### config.mk
export PLATFORM = ihp-sg13g2
export DESIGN_NAME = i2c_fifo_slave
export DESIGN_NICKNAME = d
export VERILOG_FILES = /design/src/rtl/i2c_fifo_slave.sv
export SDC_FILE = /design/constraint.sdc
export NUM_CORES = 1
export LEC_CHECK = 0
export BUFFER_PORTS_ARGS = -buffer_cell sg13g2_buf_4
export CORE_MARGIN = 35
export CORE_UTILIZATION = 56
export CTS_CLUSTER_DIAMETER = 100
export CTS_CLUSTER_SIZE = 5
export DETAILED_ROUTE_END_ITERATION = 7
export PLACE_DENSITY_LB_ADDON = 0.3
export SYNTH_ARGS = -nofsm -noshare
export SYNTH_HDL_FRONTEND = slang
export SYNTH_SLANG_ARGS = --single-unit
### constraint.sdc
create_clock -name clk -period 1.3 [get_ports clk]
set_input_delay 0.26 -clock clk [delete_from_list [all_inputs] [get_ports clk]]
set_output_delay 0.26 -clock clk [all_outputs]
set_load 0.005 [all_outputs]
### src/rtl/i2c_fifo_slave.sv
// I2C target that buffers written bytes in a FIFO and returns them on reads.
// Build option: I2C_FIFO_SLAVE_GLITCH_FILTER_EN adds a 3-sample majority filter on SCL/SDA.
//
// state     | meaning
// IDLE      | bus free, ignore traffic
// ADDR      | shifting in the address byte
// ADDR_ACK  | driving the address ACK slot
// WR_DATA   | shifting in a write byte
// WR_ACK    | ACK/NACK slot for a write byte
// RD_DATA   | shifting out a read byte
// RD_MACK   | sampling the master ACK after a read byte
// WAIT_STOP | not addressed, wait for STOP or START
module i2c_fifo_slave #(
  parameter int         DEPTH      = 8,
  parameter logic [6:0] SLAVE_ADDR = 7'h19
) (
  input  logic                     clk,
  input  logic                     rst,
  input  logic                     scl,
  input  logic                     sda_in,
  output logic                     sda_oe,
  output logic [$clog2(DEPTH):0]   fifo_count,
  output logic                     fifo_full,
  output logic                     fifo_empty,
  output logic                     overflow,
  output logic                     busy
);

  localparam int AW = $clog2(DEPTH);

  typedef enum logic [2:0] {
    IDLE, ADDR, ADDR_ACK, WR_DATA, WR_ACK, RD_DATA, RD_MACK, WAIT_STOP
  } state_t;

  logic scl_s1_q, scl_s2_q, sda_s1_q, sda_s2_q;
  logic scl_prev_q, sda_prev_q;
  logic scl_v, sda_v;

  always_ff @(posedge clk) begin
    if (rst) begin
      scl_s1_q <= 1'b1;
      scl_s2_q <= 1'b1;
      sda_s1_q <= 1'b1;
      sda_s2_q <= 1'b1;
    end else begin
      scl_s1_q <= scl;
      scl_s2_q <= scl_s1_q;
      sda_s1_q <= sda_in;
      sda_s2_q <= sda_s1_q;
    end
  end

`ifdef I2C_FIFO_SLAVE_GLITCH_FILTER_EN
  logic scl_h1_q, scl_h2_q, scl_f_q, sda_h1_q, sda_h2_q, sda_f_q;

  always_ff @(posedge clk) begin
    if (rst) begin
      scl_h1_q <= 1'b1;
      scl_h2_q <= 1'b1;
      scl_f_q  <= 1'b1;
      sda_h1_q <= 1'b1;
      sda_h2_q <= 1'b1;
      sda_f_q  <= 1'b1;
    end else begin
      scl_h1_q <= scl_s2_q;
      scl_h2_q <= scl_h1_q;
      scl_f_q  <= (scl_s2_q & scl_h1_q) | (scl_s2_q & scl_h2_q) | (scl_h1_q & scl_h2_q);
      sda_h1_q <= sda_s2_q;
      sda_h2_q <= sda_h1_q;
      sda_f_q  <= (sda_s2_q & sda_h1_q) | (sda_s2_q & sda_h2_q) | (sda_h1_q & sda_h2_q);
    end
  end

  assign scl_v = scl_f_q;
  assign sda_v = sda_f_q;
`else
  assign scl_v = scl_s2_q;
  assign sda_v = sda_s2_q;
`endif

  always_ff @(posedge clk) begin
    if (rst) begin
      scl_prev_q <= 1'b1;
      sda_prev_q <= 1'b1;
    end else begin
      scl_prev_q <= scl_v;
      sda_prev_q <= sda_v;
    end
  end

  logic scl_rise, scl_fall, start_det, stop_det;
  assign scl_rise  = scl_v & ~scl_prev_q;
  assign scl_fall  = ~scl_v & scl_prev_q;
  assign start_det = ~sda_v & sda_prev_q & scl_v & scl_prev_q;
  assign stop_det  = sda_v & ~sda_prev_q & scl_v & scl_prev_q;

  logic [7:0]  mem_q [DEPTH];
  logic [AW:0] wptr_q, wptr_d, rptr_q, rptr_d;
  logic        push, pop;
  logic [7:0]  rx_byte, head;

  assign head       = mem_q[rptr_q[AW-1:0]];
  assign fifo_count = wptr_q - rptr_q;
  assign fifo_empty = (wptr_q == rptr_q);
  assign fifo_full  = (wptr_q[AW-1:0] == rptr_q[AW-1:0]) && (wptr_q[AW] != rptr_q[AW]);

  always_ff @(posedge clk) begin
    if (push) mem_q[wptr_q[AW-1:0]] <= rx_byte;
  end

  always_comb begin
    wptr_d = wptr_q;
    rptr_d = rptr_q;
    if (push) wptr_d = wptr_q + 1'b1;
    if (pop)  rptr_d = rptr_q + 1'b1;
  end

  state_t     state_q, state_d;
  logic [3:0] bit_cnt_q, bit_cnt_d;
  logic [7:0] shift_q, shift_d;
  logic       sda_drv_q, sda_drv_d;
  logic       sda_oe_q;
  logic       phase_q, phase_d;
  logic       rw_q, rw_d;
  logic       ack_q, ack_d;
  logic       rd_fifo_q, rd_fifo_d;
  logic       busy_q, busy_d;
  logic       overflow_q, overflow_d;

  assign rx_byte  = {shift_q[6:0], sda_v};
  assign sda_oe   = sda_oe_q;
  assign busy     = busy_q;
  assign overflow = overflow_q;

  always_comb begin
    state_d    = state_q;
    bit_cnt_d  = bit_cnt_q;
    shift_d    = shift_q;
    sda_drv_d  = sda_drv_q;
    phase_d    = phase_q;
    rw_d       = rw_q;
    ack_d      = ack_q;
    rd_fifo_d  = rd_fifo_q;
    busy_d     = busy_q;
    overflow_d = overflow_q;
    push       = 1'b0;
    pop        = 1'b0;

    if (stop_det) begin
      state_d   = IDLE;
      sda_drv_d = 1'b0;
      busy_d    = 1'b0;
      phase_d   = 1'b0;
    end else if (start_det) begin
      state_d   = ADDR;
      bit_cnt_d = 4'd0;
      sda_drv_d = 1'b0;
      busy_d    = 1'b0;
      phase_d   = 1'b0;
    end else begin
      case (state_q)
        ADDR: if (scl_rise) begin
          shift_d   = rx_byte;
          bit_cnt_d = bit_cnt_q + 4'd1;
          if (bit_cnt_q == 4'd7) begin
            if (rx_byte[7:1] != SLAVE_ADDR) begin
              state_d = WAIT_STOP;
            end else begin
              busy_d  = 1'b1;
              rw_d    = rx_byte[0];
              state_d = (rx_byte[0] && fifo_empty) ? WAIT_STOP : ADDR_ACK;
            end
          end
        end
        ADDR_ACK: if (scl_fall) begin
          if (!phase_q) begin
            sda_drv_d = 1'b1;
            phase_d   = 1'b1;
          end else begin
            phase_d   = 1'b0;
            bit_cnt_d = 4'd0;
            if (rw_q) begin
              state_d   = RD_DATA;
              shift_d   = head;
              rd_fifo_d = 1'b1;
              sda_drv_d = ~head[7];
            end else begin
              state_d   = WR_DATA;
              sda_drv_d = 1'b0;
            end
          end
        end
        WR_DATA: if (scl_rise) begin
          shift_d   = rx_byte;
          bit_cnt_d = bit_cnt_q + 4'd1;
          if (bit_cnt_q == 4'd7) begin
            state_d = WR_ACK;
            if (!fifo_full) begin
              push  = 1'b1;
              ack_d = 1'b1;
            end else begin
              ack_d      = 1'b0;
              overflow_d = 1'b1;
            end
          end
        end
        WR_ACK: if (scl_fall) begin
          if (!phase_q) begin
            sda_drv_d = ack_q;
            phase_d   = 1'b1;
          end else begin
            sda_drv_d = 1'b0;
            phase_d   = 1'b0;
            bit_cnt_d = 4'd0;
            state_d   = WR_DATA;
          end
        end
        RD_DATA: begin
          if (scl_rise) begin
            bit_cnt_d = bit_cnt_q + 4'd1;
          end else if (scl_fall) begin
            if (bit_cnt_q == 4'd8) begin
              sda_drv_d = 1'b0;
              phase_d   = 1'b0;
              state_d   = RD_MACK;
            end else begin
              shift_d   = {shift_q[6:0], 1'b1};
              sda_drv_d = ~shift_q[6];
            end
          end
        end
        RD_MACK: begin
          if (scl_rise) begin
            pop = rd_fifo_q & ~fifo_empty;
            if (sda_v) state_d = WAIT_STOP;
            else       phase_d = 1'b1;
          end else if (scl_fall && phase_q) begin
            // An exhausted FIFO reads back as all-ones with SDA left released.
            phase_d   = 1'b0;
            bit_cnt_d = 4'd0;
            state_d   = RD_DATA;
            if (fifo_empty) begin
              shift_d   = 8'hFF;
              rd_fifo_d = 1'b0;
              sda_drv_d = 1'b0;
            end else begin
              shift_d   = head;
              rd_fifo_d = 1'b1;
              sda_drv_d = ~head[7];
            end
          end
        end
        IDLE, WAIT_STOP: ;
        default: state_d = IDLE;
      endcase
    end
  end

  always_ff @(posedge clk) begin
    if (rst) begin
      state_q    <= IDLE;
      bit_cnt_q  <= 4'd0;
      shift_q    <= 8'd0;
      sda_drv_q  <= 1'b0;
      sda_oe_q   <= 1'b0;
      phase_q    <= 1'b0;
      rw_q       <= 1'b0;
      ack_q      <= 1'b0;
      rd_fifo_q  <= 1'b0;
      busy_q     <= 1'b0;
      overflow_q <= 1'b0;
      wptr_q     <= '0;
      rptr_q     <= '0;
    end else begin
      state_q    <= state_d;
      bit_cnt_q  <= bit_cnt_d;
      shift_q    <= shift_d;
      sda_drv_q  <= sda_drv_d;
      sda_oe_q   <= sda_drv_q;
      phase_q    <= phase_d;
      rw_q       <= rw_d;
      ack_q      <= ack_d;
      rd_fifo_q  <= rd_fifo_d;
      busy_q     <= busy_d;
      overflow_q <= overflow_d;
      wptr_q     <= wptr_d;
      rptr_q     <= rptr_d;
    end
  end

endmodule

==> results.yml, run 1 <==
status:
  status: "finished, violations left"
  violations: "fanout limit, setup timing"
placement:
  dp.cells: 647
  port_buffers: 12
  post-dp-hpwl_mm: 12.5
  placed_area_sq_mm: 0.0111
  preCtsSetupSlack_ns: -0.103
  gp_congestion: 0.497
sta:
  worst_slew_pin_slew_ns: 0.277
  setup_viol: 77
  layout_setup_ws_ns: -0.156
  finalHoldViolations: 0
  rsz0062_at_grt: "yes"
  drv_fanout: 1
  maxSlewViolCount: 0
  period_share_pct: 112
  slew_headroom_pct: 89.0
  finClkSkew_ns: 0.00558
  post-route-min-period_ns: 1.46
  clock.fmax_mhz: 687
die:
  die_h_microns: 203
  row_count: 34
  core-area_sq_mm: 0.0171
  dieArea_sq_mm: 0.0413
  die_w_microns: 203
  n_tap_cell: 0
  initial_core_util_pct: 58.1
  top_level_ports: 13
synth:
  seq_area_frac_synth_pct: 50.8
  ys_ff_latch: 103
  ys_types: 34
  syn_area_sq_mm: 0.00993
  synth_top_area_share_pct: 50.8
  yosys.area.top_type: "dfrbpq_1"
  avgSynthCellArea_sq_um: 20.3
  netlist_top_cells_area: "dfrbpq_1, mux2_1, mux4_1, a21oi_1, buf_8"
  netlist_instances: 488
  yosys_warnings: 1
power:
  clockPowerShare_pct: 23.5
  seqPwrFrac_pct: 60.3
  cellPowerDensity_mw_per_mm2: 600
  ir_drop_v: 0.00767
  switching_share_pct: 20.9
  p_sw_w: 0.00154
  p_int_w: 0.00583
  power_frac_comb_pct: 16.2
  leakagePower_nw: 389
  fin_total_pwr_w: 0.00737
critical_path:
  crit_path_end_kind: "output port"
  crit_fanout: 3
  crit_type: "flip-flop to output port"
  cp-start-kind: "flip-flop"
  critPathArrivalTime_ns: 1.20
  required_ns: 1.04
layout:
  num_antenna_cells: 0
  final_cells: 705
  drive_gt1_share_pct: 19.1
  final_core_util_pct: 71.9
  area_growth_syn_to_layout_pct: 23.8
  final_area_sq_mm: 0.0123
  layout.nets: 702
clock_network:
  clk_path_buf_depth: 2
  clkTransAtPathRegs_ns: 0.04
  cts_tree: "done"
  cts_made_buffers: 17
  cts_sinks: 103
  htree_num_levels: 4
  cts_hold_buf: 0
  cts-root-buf: "buf_4"
  clk_latency_ns: 0.34
drt:
  viasPerCell: 5.87
  drt_iter0_markers: 220
  vias: 4136
  drt-total-wl_mm: 17.8
  wl_per_cell_microns: 25.2
  drt-pass1-iter-count: 4
  drc: 0
  ant_nets: 0
flow_run:
  cap_violations: 0
grt:
  grt_overflow: 0
  grt_usage_pct: 5.47
  antenna_found_initial: 0
  grt_max_degree: 17
  grt_pass1_wl_mm: 26.8
  grt_pass1_vias: 4146
hold_path:
  hold_class: "input pin to flip-flop"
repair_timing:
item                       in CTS  in global routing
pin swaps                      21                 35
gates resized for setup        36                 59
setup endpoints to repair      57                 95
setup buffers                  27                 14
cells in the mapped netlist:
cell type / n
a22oi_1: 4
nand3_1: 6
a21o_1: 3
a21oi_1: 38
a221oi_1: 1
mux4_1: 16
or2_1: 9
nand2_1: 14
dfrbpq_1: 103
nand4_1: 3
buf_1: 22
and2_1: 1
xor2_1: 9
mux2_1: 66
nor4_1: 5
nor2_2: 2
buf_8: 13
nor2b_1: 20
buf_2: 6
o21ai_1: 23
nor3_1: 24
or3_1: 7
nand2b_1: 13
nor3_2: 5
nand2_2: 1
xnor2_1: 7
tiehi: 1
nand3b_1: 5
nor4_2: 3
buf_4: 6
inv_1: 11
nor2_1: 36
and4_1: 1
or4_1: 4
worst paths after layout:
check            start       endpoint  slack (ns)  cells after the start
max          wptr_q[0]  fifo_count[3]       -0.16                      8
min                rst     state_q[0]         0.1                      2
max reg2reg  wptr_q[1]    mem_q[6][3]       -0.15                      9
min reg2reg  sda_drv_q         sda_oe        0.29                      1
power by group through the flow:
stage / logic (W) / clock network, W / registers, W
5_1_grt: 0.00129 / 0.00188 / 0.00446
2_1_floorplan: 0.000668 / 0 / 0.00445
4_1_cts: 0.000965 / 0.00177 / 0.00444
3_3_place_gp: 0.000857 / 0 / 0.00448
6_report: 0.00119 / 0.00173 / 0.00445
3_5_place_dp: 0.000884 / 0 / 0.00449
per-stage QoR:
stage                     TNS (ns)  hold slack [ns]
after floorplan                  0            0.257
after global placement      -0.304            0.267
after detailed placement    -0.916            0.280
after CTS                    -2.84           0.0697
after global routing        -14.65           0.0701
final                        -8.74           0.0960
area by class of cell:
| cell class | instances | area, sq um |
|---|---|---|
| Multi-Input combinational cell | 326 | 4440 |
| Tie cell | 103 | 748 |
| Fill cell | 715 | 4800 |
| Sequential cell | 103 | 5060 |
| Clock buffer | 17 | 392 |
| Clock inverter | 9 | 49.0 |
| Timing Repair Buffer | 136 | 1530 |
| Inverter | 11 | 61.7 |
cell families (layout without fill, tap and decap cells):
kind of cell	after synthesis	count (layout)	synth area share, %
xor+xnor	16	16	2.34
simple gates	159	159	15.3
flops	103	103	50.8
mux	82	82	18.2
compound gates	69	69	6.54
other cells	1	103	0.0731
buf+inv	58	173	6.73
cell usage in the layout, fill, tap and decap left out, types with 3 or more instances in the layout:
cell	n
inv_1	19
a21oi_1	35
a21o_1	3
nor2_1	25
buf_4	18
nand2_2	3
mux4_1	16
buf_1	79
dfrbpq_1	95
tiehi	103
or4_1	4
nand3_1	6
nor4_2	7
a21oi_2	3
nand2b_1	11
nor2b_1	18
nand4_1	3
nor3_2	20
buf_8	40
nor2_2	13
or3_1	6
or2_1	9
xnor2_1	7
mux2_1	66
buf_2	16
nand3b_1	5
nand2_1	12
dfrbpq_2	8
nor3_1	9
xor2_1	9
a22oi_1	4
o21ai_1	23
critical path: stages (launching register included):
cell and delay [ns]:
dfrbpq_2 0.20, buf_8 0.08, nor2b_2 0.06, a21oi_1 0.04, a21o_1 0.13, o21ai_1 0.10, nand2_1 0.08, xnor2_1 0.08
buf_4 0.11
flip-flops by register name (all words and copies together) (netlist names), 3 cells and up, named ones only:
register	flops
bit_cnt_q	4
mem_q	64
rptr_q	4
shift_q	7
state_q	3
wptr_q	4
routing by layer:
layer | wire length (microns) | GRT usage [%]
Metal5 | 34 | 0
Metal4 | 855 | 0.104
Metal3 | 7160 | 8.44
Metal2 | 9730 | 13.9
Power figures use the tool's default switching activity.
==> run 2, diff against run 1 <==
--- a/config.mk
+++ b/config.mk
@@ -6,8 +6,9 @@
 export NUM_CORES = 1
 export LEC_CHECK = 0
 export BUFFER_PORTS_ARGS = -buffer_cell sg13g2_buf_4
+export CORE_ASPECT_RATIO = 1.4
 export CORE_MARGIN = 35
-export CORE_UTILIZATION = 56
+export CORE_UTILIZATION = 30
 export CTS_CLUSTER_DIAMETER = 100
 export CTS_CLUSTER_SIZE = 5
 export DETAILED_ROUTE_END_ITERATION = 7
==> results.yml, run 2 (synthesis results as in run 1) <==
status:
  status: "finished, violations left"
  violations: "fanout limit, setup timing"
grt:
  grt_pass1_vias: 4235
  grt_overflow: 0
  grt_usage_pct: 3.85
  antenna_found_initial: 0
  grt_pass1_wl_mm: 28.5
  grt_max_degree: 17
sta:
  finClkSkew_ns: 0.0110
  finalHoldViolations: 0
  fin_hold_ws_ns: 0.132
  clock.fmax_mhz: 678
  rsz0062_at_grt: "yes"
  post-route-min-period_ns: 1.47
  tns_ns: -4.24
  worst_slew_pin_slew_ns: 0.215
  slew_headroom_pct: 91.4
  period_share_pct: 113
  setup_viol: 76
  drv_fanout: 1
  maxSlewViolCount: 0
  layout_setup_ws_ns: -0.175
layout:
  fillers: 2017
  drive_gt1_share_pct: 17.0
  largest_reg_flops: 64
  layout_commonest_cell: "tiehi"
  final_cell_mix: "tiehi, dfrbpq_1, buf_1, mux2_1, a21oi_1"
  layout.nets: 709
  final_core_util_pct: 38.6
  area_growth_syn_to_layout_pct: 26.4
  num_antenna_cells: 0
critical_path:
  cp_slowest_cell: "dfrbpq_1"
  crit_chain: "buf_2 -> nor2b_2 -> a21oi_2 -> a21o_1 -> o21ai_1 -> nand2_1 -> xnor2_1 -> buf_4"
  timing.rr.start: "rptr_q[0]"
  cp-start-kind: "flip-flop"
  rr_endpoint: "mem_q[0][3]"
  crit_fanout: 3
  max_stage_delay_ns: 0.17
  critPathArrivalTime_ns: 1.21
  crit_path_end_kind: "output port"
  r2r_cells: 9
  required_ns: 1.04
  crit_type: "flip-flop to output port"
  regToRegSetupSlack_ns: -0.10
die:
  n_tap_cell: 0
  initial_core_util_pct: 30.5
  top_level_ports: 13
  die_w_microns: 224
  die_h_microns: 285
  dieArea_sq_mm: 0.0638
  core-area_sq_mm: 0.0325
  row_count: 56
placement:
  gp_congestion: 0.480
  preCtsSetupSlack_ns: -0.0735
  post-dp-hpwl_mm: 13.7
  port_buffers: 12
power:
  power_frac_comb_pct: 13.8
  seqPwrFrac_pct: 52.6
  cellPowerDensity_mw_per_mm2: 674
  p_sw_w: 0.00167
  leakagePower_nw: 1320
  clockPowerShare_pct: 33.6
  switching_share_pct: 19.8
  ir_drop_v: 0.00995
  p_int_w: 0.00678
clock_network:
  clk_latency_ns: 0.31
  clkTransAtPathRegs_ns: 0.03
  cts_tree: "done"
  cts_sinks: 103
  clk_path_buf_depth: 2
  cts_made_buffers: 17
  cts_hold_buf: 0
  htree_num_levels: 4
  cts-root-buf: "buf_8"
drt:
  drt-total-wl_mm: 18.1
  top_layer: "Metal4"
  vias: 4058
  drc: 0
  ant_nets: 0
  drt-pass1-iter-count: 4
  viasPerCell: 5.70
  wl_per_cell_microns: 25.4
  wl_metal4_mm: 1.00
  dr_wl_metal3_mm: 6.50
  wl_metal2_mm: 10.6
  drt_iter0_markers: 212
hold_path:
  hold_class: "input pin to flip-flop"
  hp-start: "sda_in"
  holdPathEnd: "sda_s1_q"
  min_path_cells: 2
flow_run:
  cap_violations: 0
-- run 2: cell count changes in the layout (fill, tap and decap cells not counted), moves of 2 or more --
cell | before | now
buf_8 | 40 | 20
buf_16 | 0 | 16
nor3_1 | 9 | 19
nor3_2 | 20 | 10
nor2_1 | 25 | 30
nor2_2 | 13 | 8
buf_1 | 79 | 83
buf_2 | 16 | 20
buf_4 | 18 | 21
nor4_1 | 1 | 3
nor4_2 | 7 | 5
-- run 2: layer usage --
layer	track usage [%]	up-vias
Metal1	-	2145
Metal2	10.6	1812
Metal3	5.05	101
Metal4	0.419	0
Metal5	0	-
-- run 2: cell type report --
class | instances | area [sq um] | share of cell area, %
sequential | 103 | 5060 | 40.3
clock inverter | 9 | 49.0 | 0.391
clock buffer | 17 | 749 | 5.97
multi-input combinational | 326 | 4340 | 34.6
timing repair buffer | 143 | 1540 | 12.3
tie | 103 | 748 | 5.96
inverter | 11 | 65.3 | 0.521
-- run 2: metrics by stage --
step	power [W]	cell area, sq um	cells
final	0.00845	12500	712
after floorplan	0.00512	10700	590
after global routing	0.00875	12500	712
after global placement	0.00550	11300	655
after detailed placement	0.00550	11300	655
after CTS	0.00843	12400	700
-- run 2: worst max-delay path by stage --
stage	startpoint	slack, ns	to	cells after the start
after floorplan	bit_cnt_q[1]	0.02	mem_q[4][1]	9
after global placement	state_q[1]	-0.06	state_q[2]	9
after detailed placement	state_q[1]	-0.07	state_q[2]	9
after CTS	rptr_q[0]	-0.19	fifo_count[3]	8
after global routing	rptr_q[0]	-0.29	fifo_count[3]	8
final	rptr_q[0]	-0.17	fifo_count[3]	8
-- run 2: power by group through the flow --
stage          Clock [W]  Sequential, W  Combinational (W)
2_1_floorplan          0        0.00445           0.000668
3_3_place_gp           0        0.00449            0.00101
3_5_place_dp           0        0.00449            0.00101
4_1_cts          0.00289        0.00445            0.00109
5_1_grt          0.00301        0.00446            0.00128
6_report         0.00284        0.00445            0.00117
-- run 2: timing repair --
action	4_1_cts	5_1_grt
pin swaps	19	27
setup endpoints to repair	82	92
cloned	0	0
resized for setup	34	27
setup buffers	19	13
-- run 2: worst max-delay path, delay by kind of cell, from the launching register on --
kind,cells,cell delay (ns)
DFF,1,0.17
xor gates and xnor gates,1,0.10
AOI/OAI and AO/OA,3,0.25
buffers and inverters,2,0.19
and+or+nand+nor,2,0.21
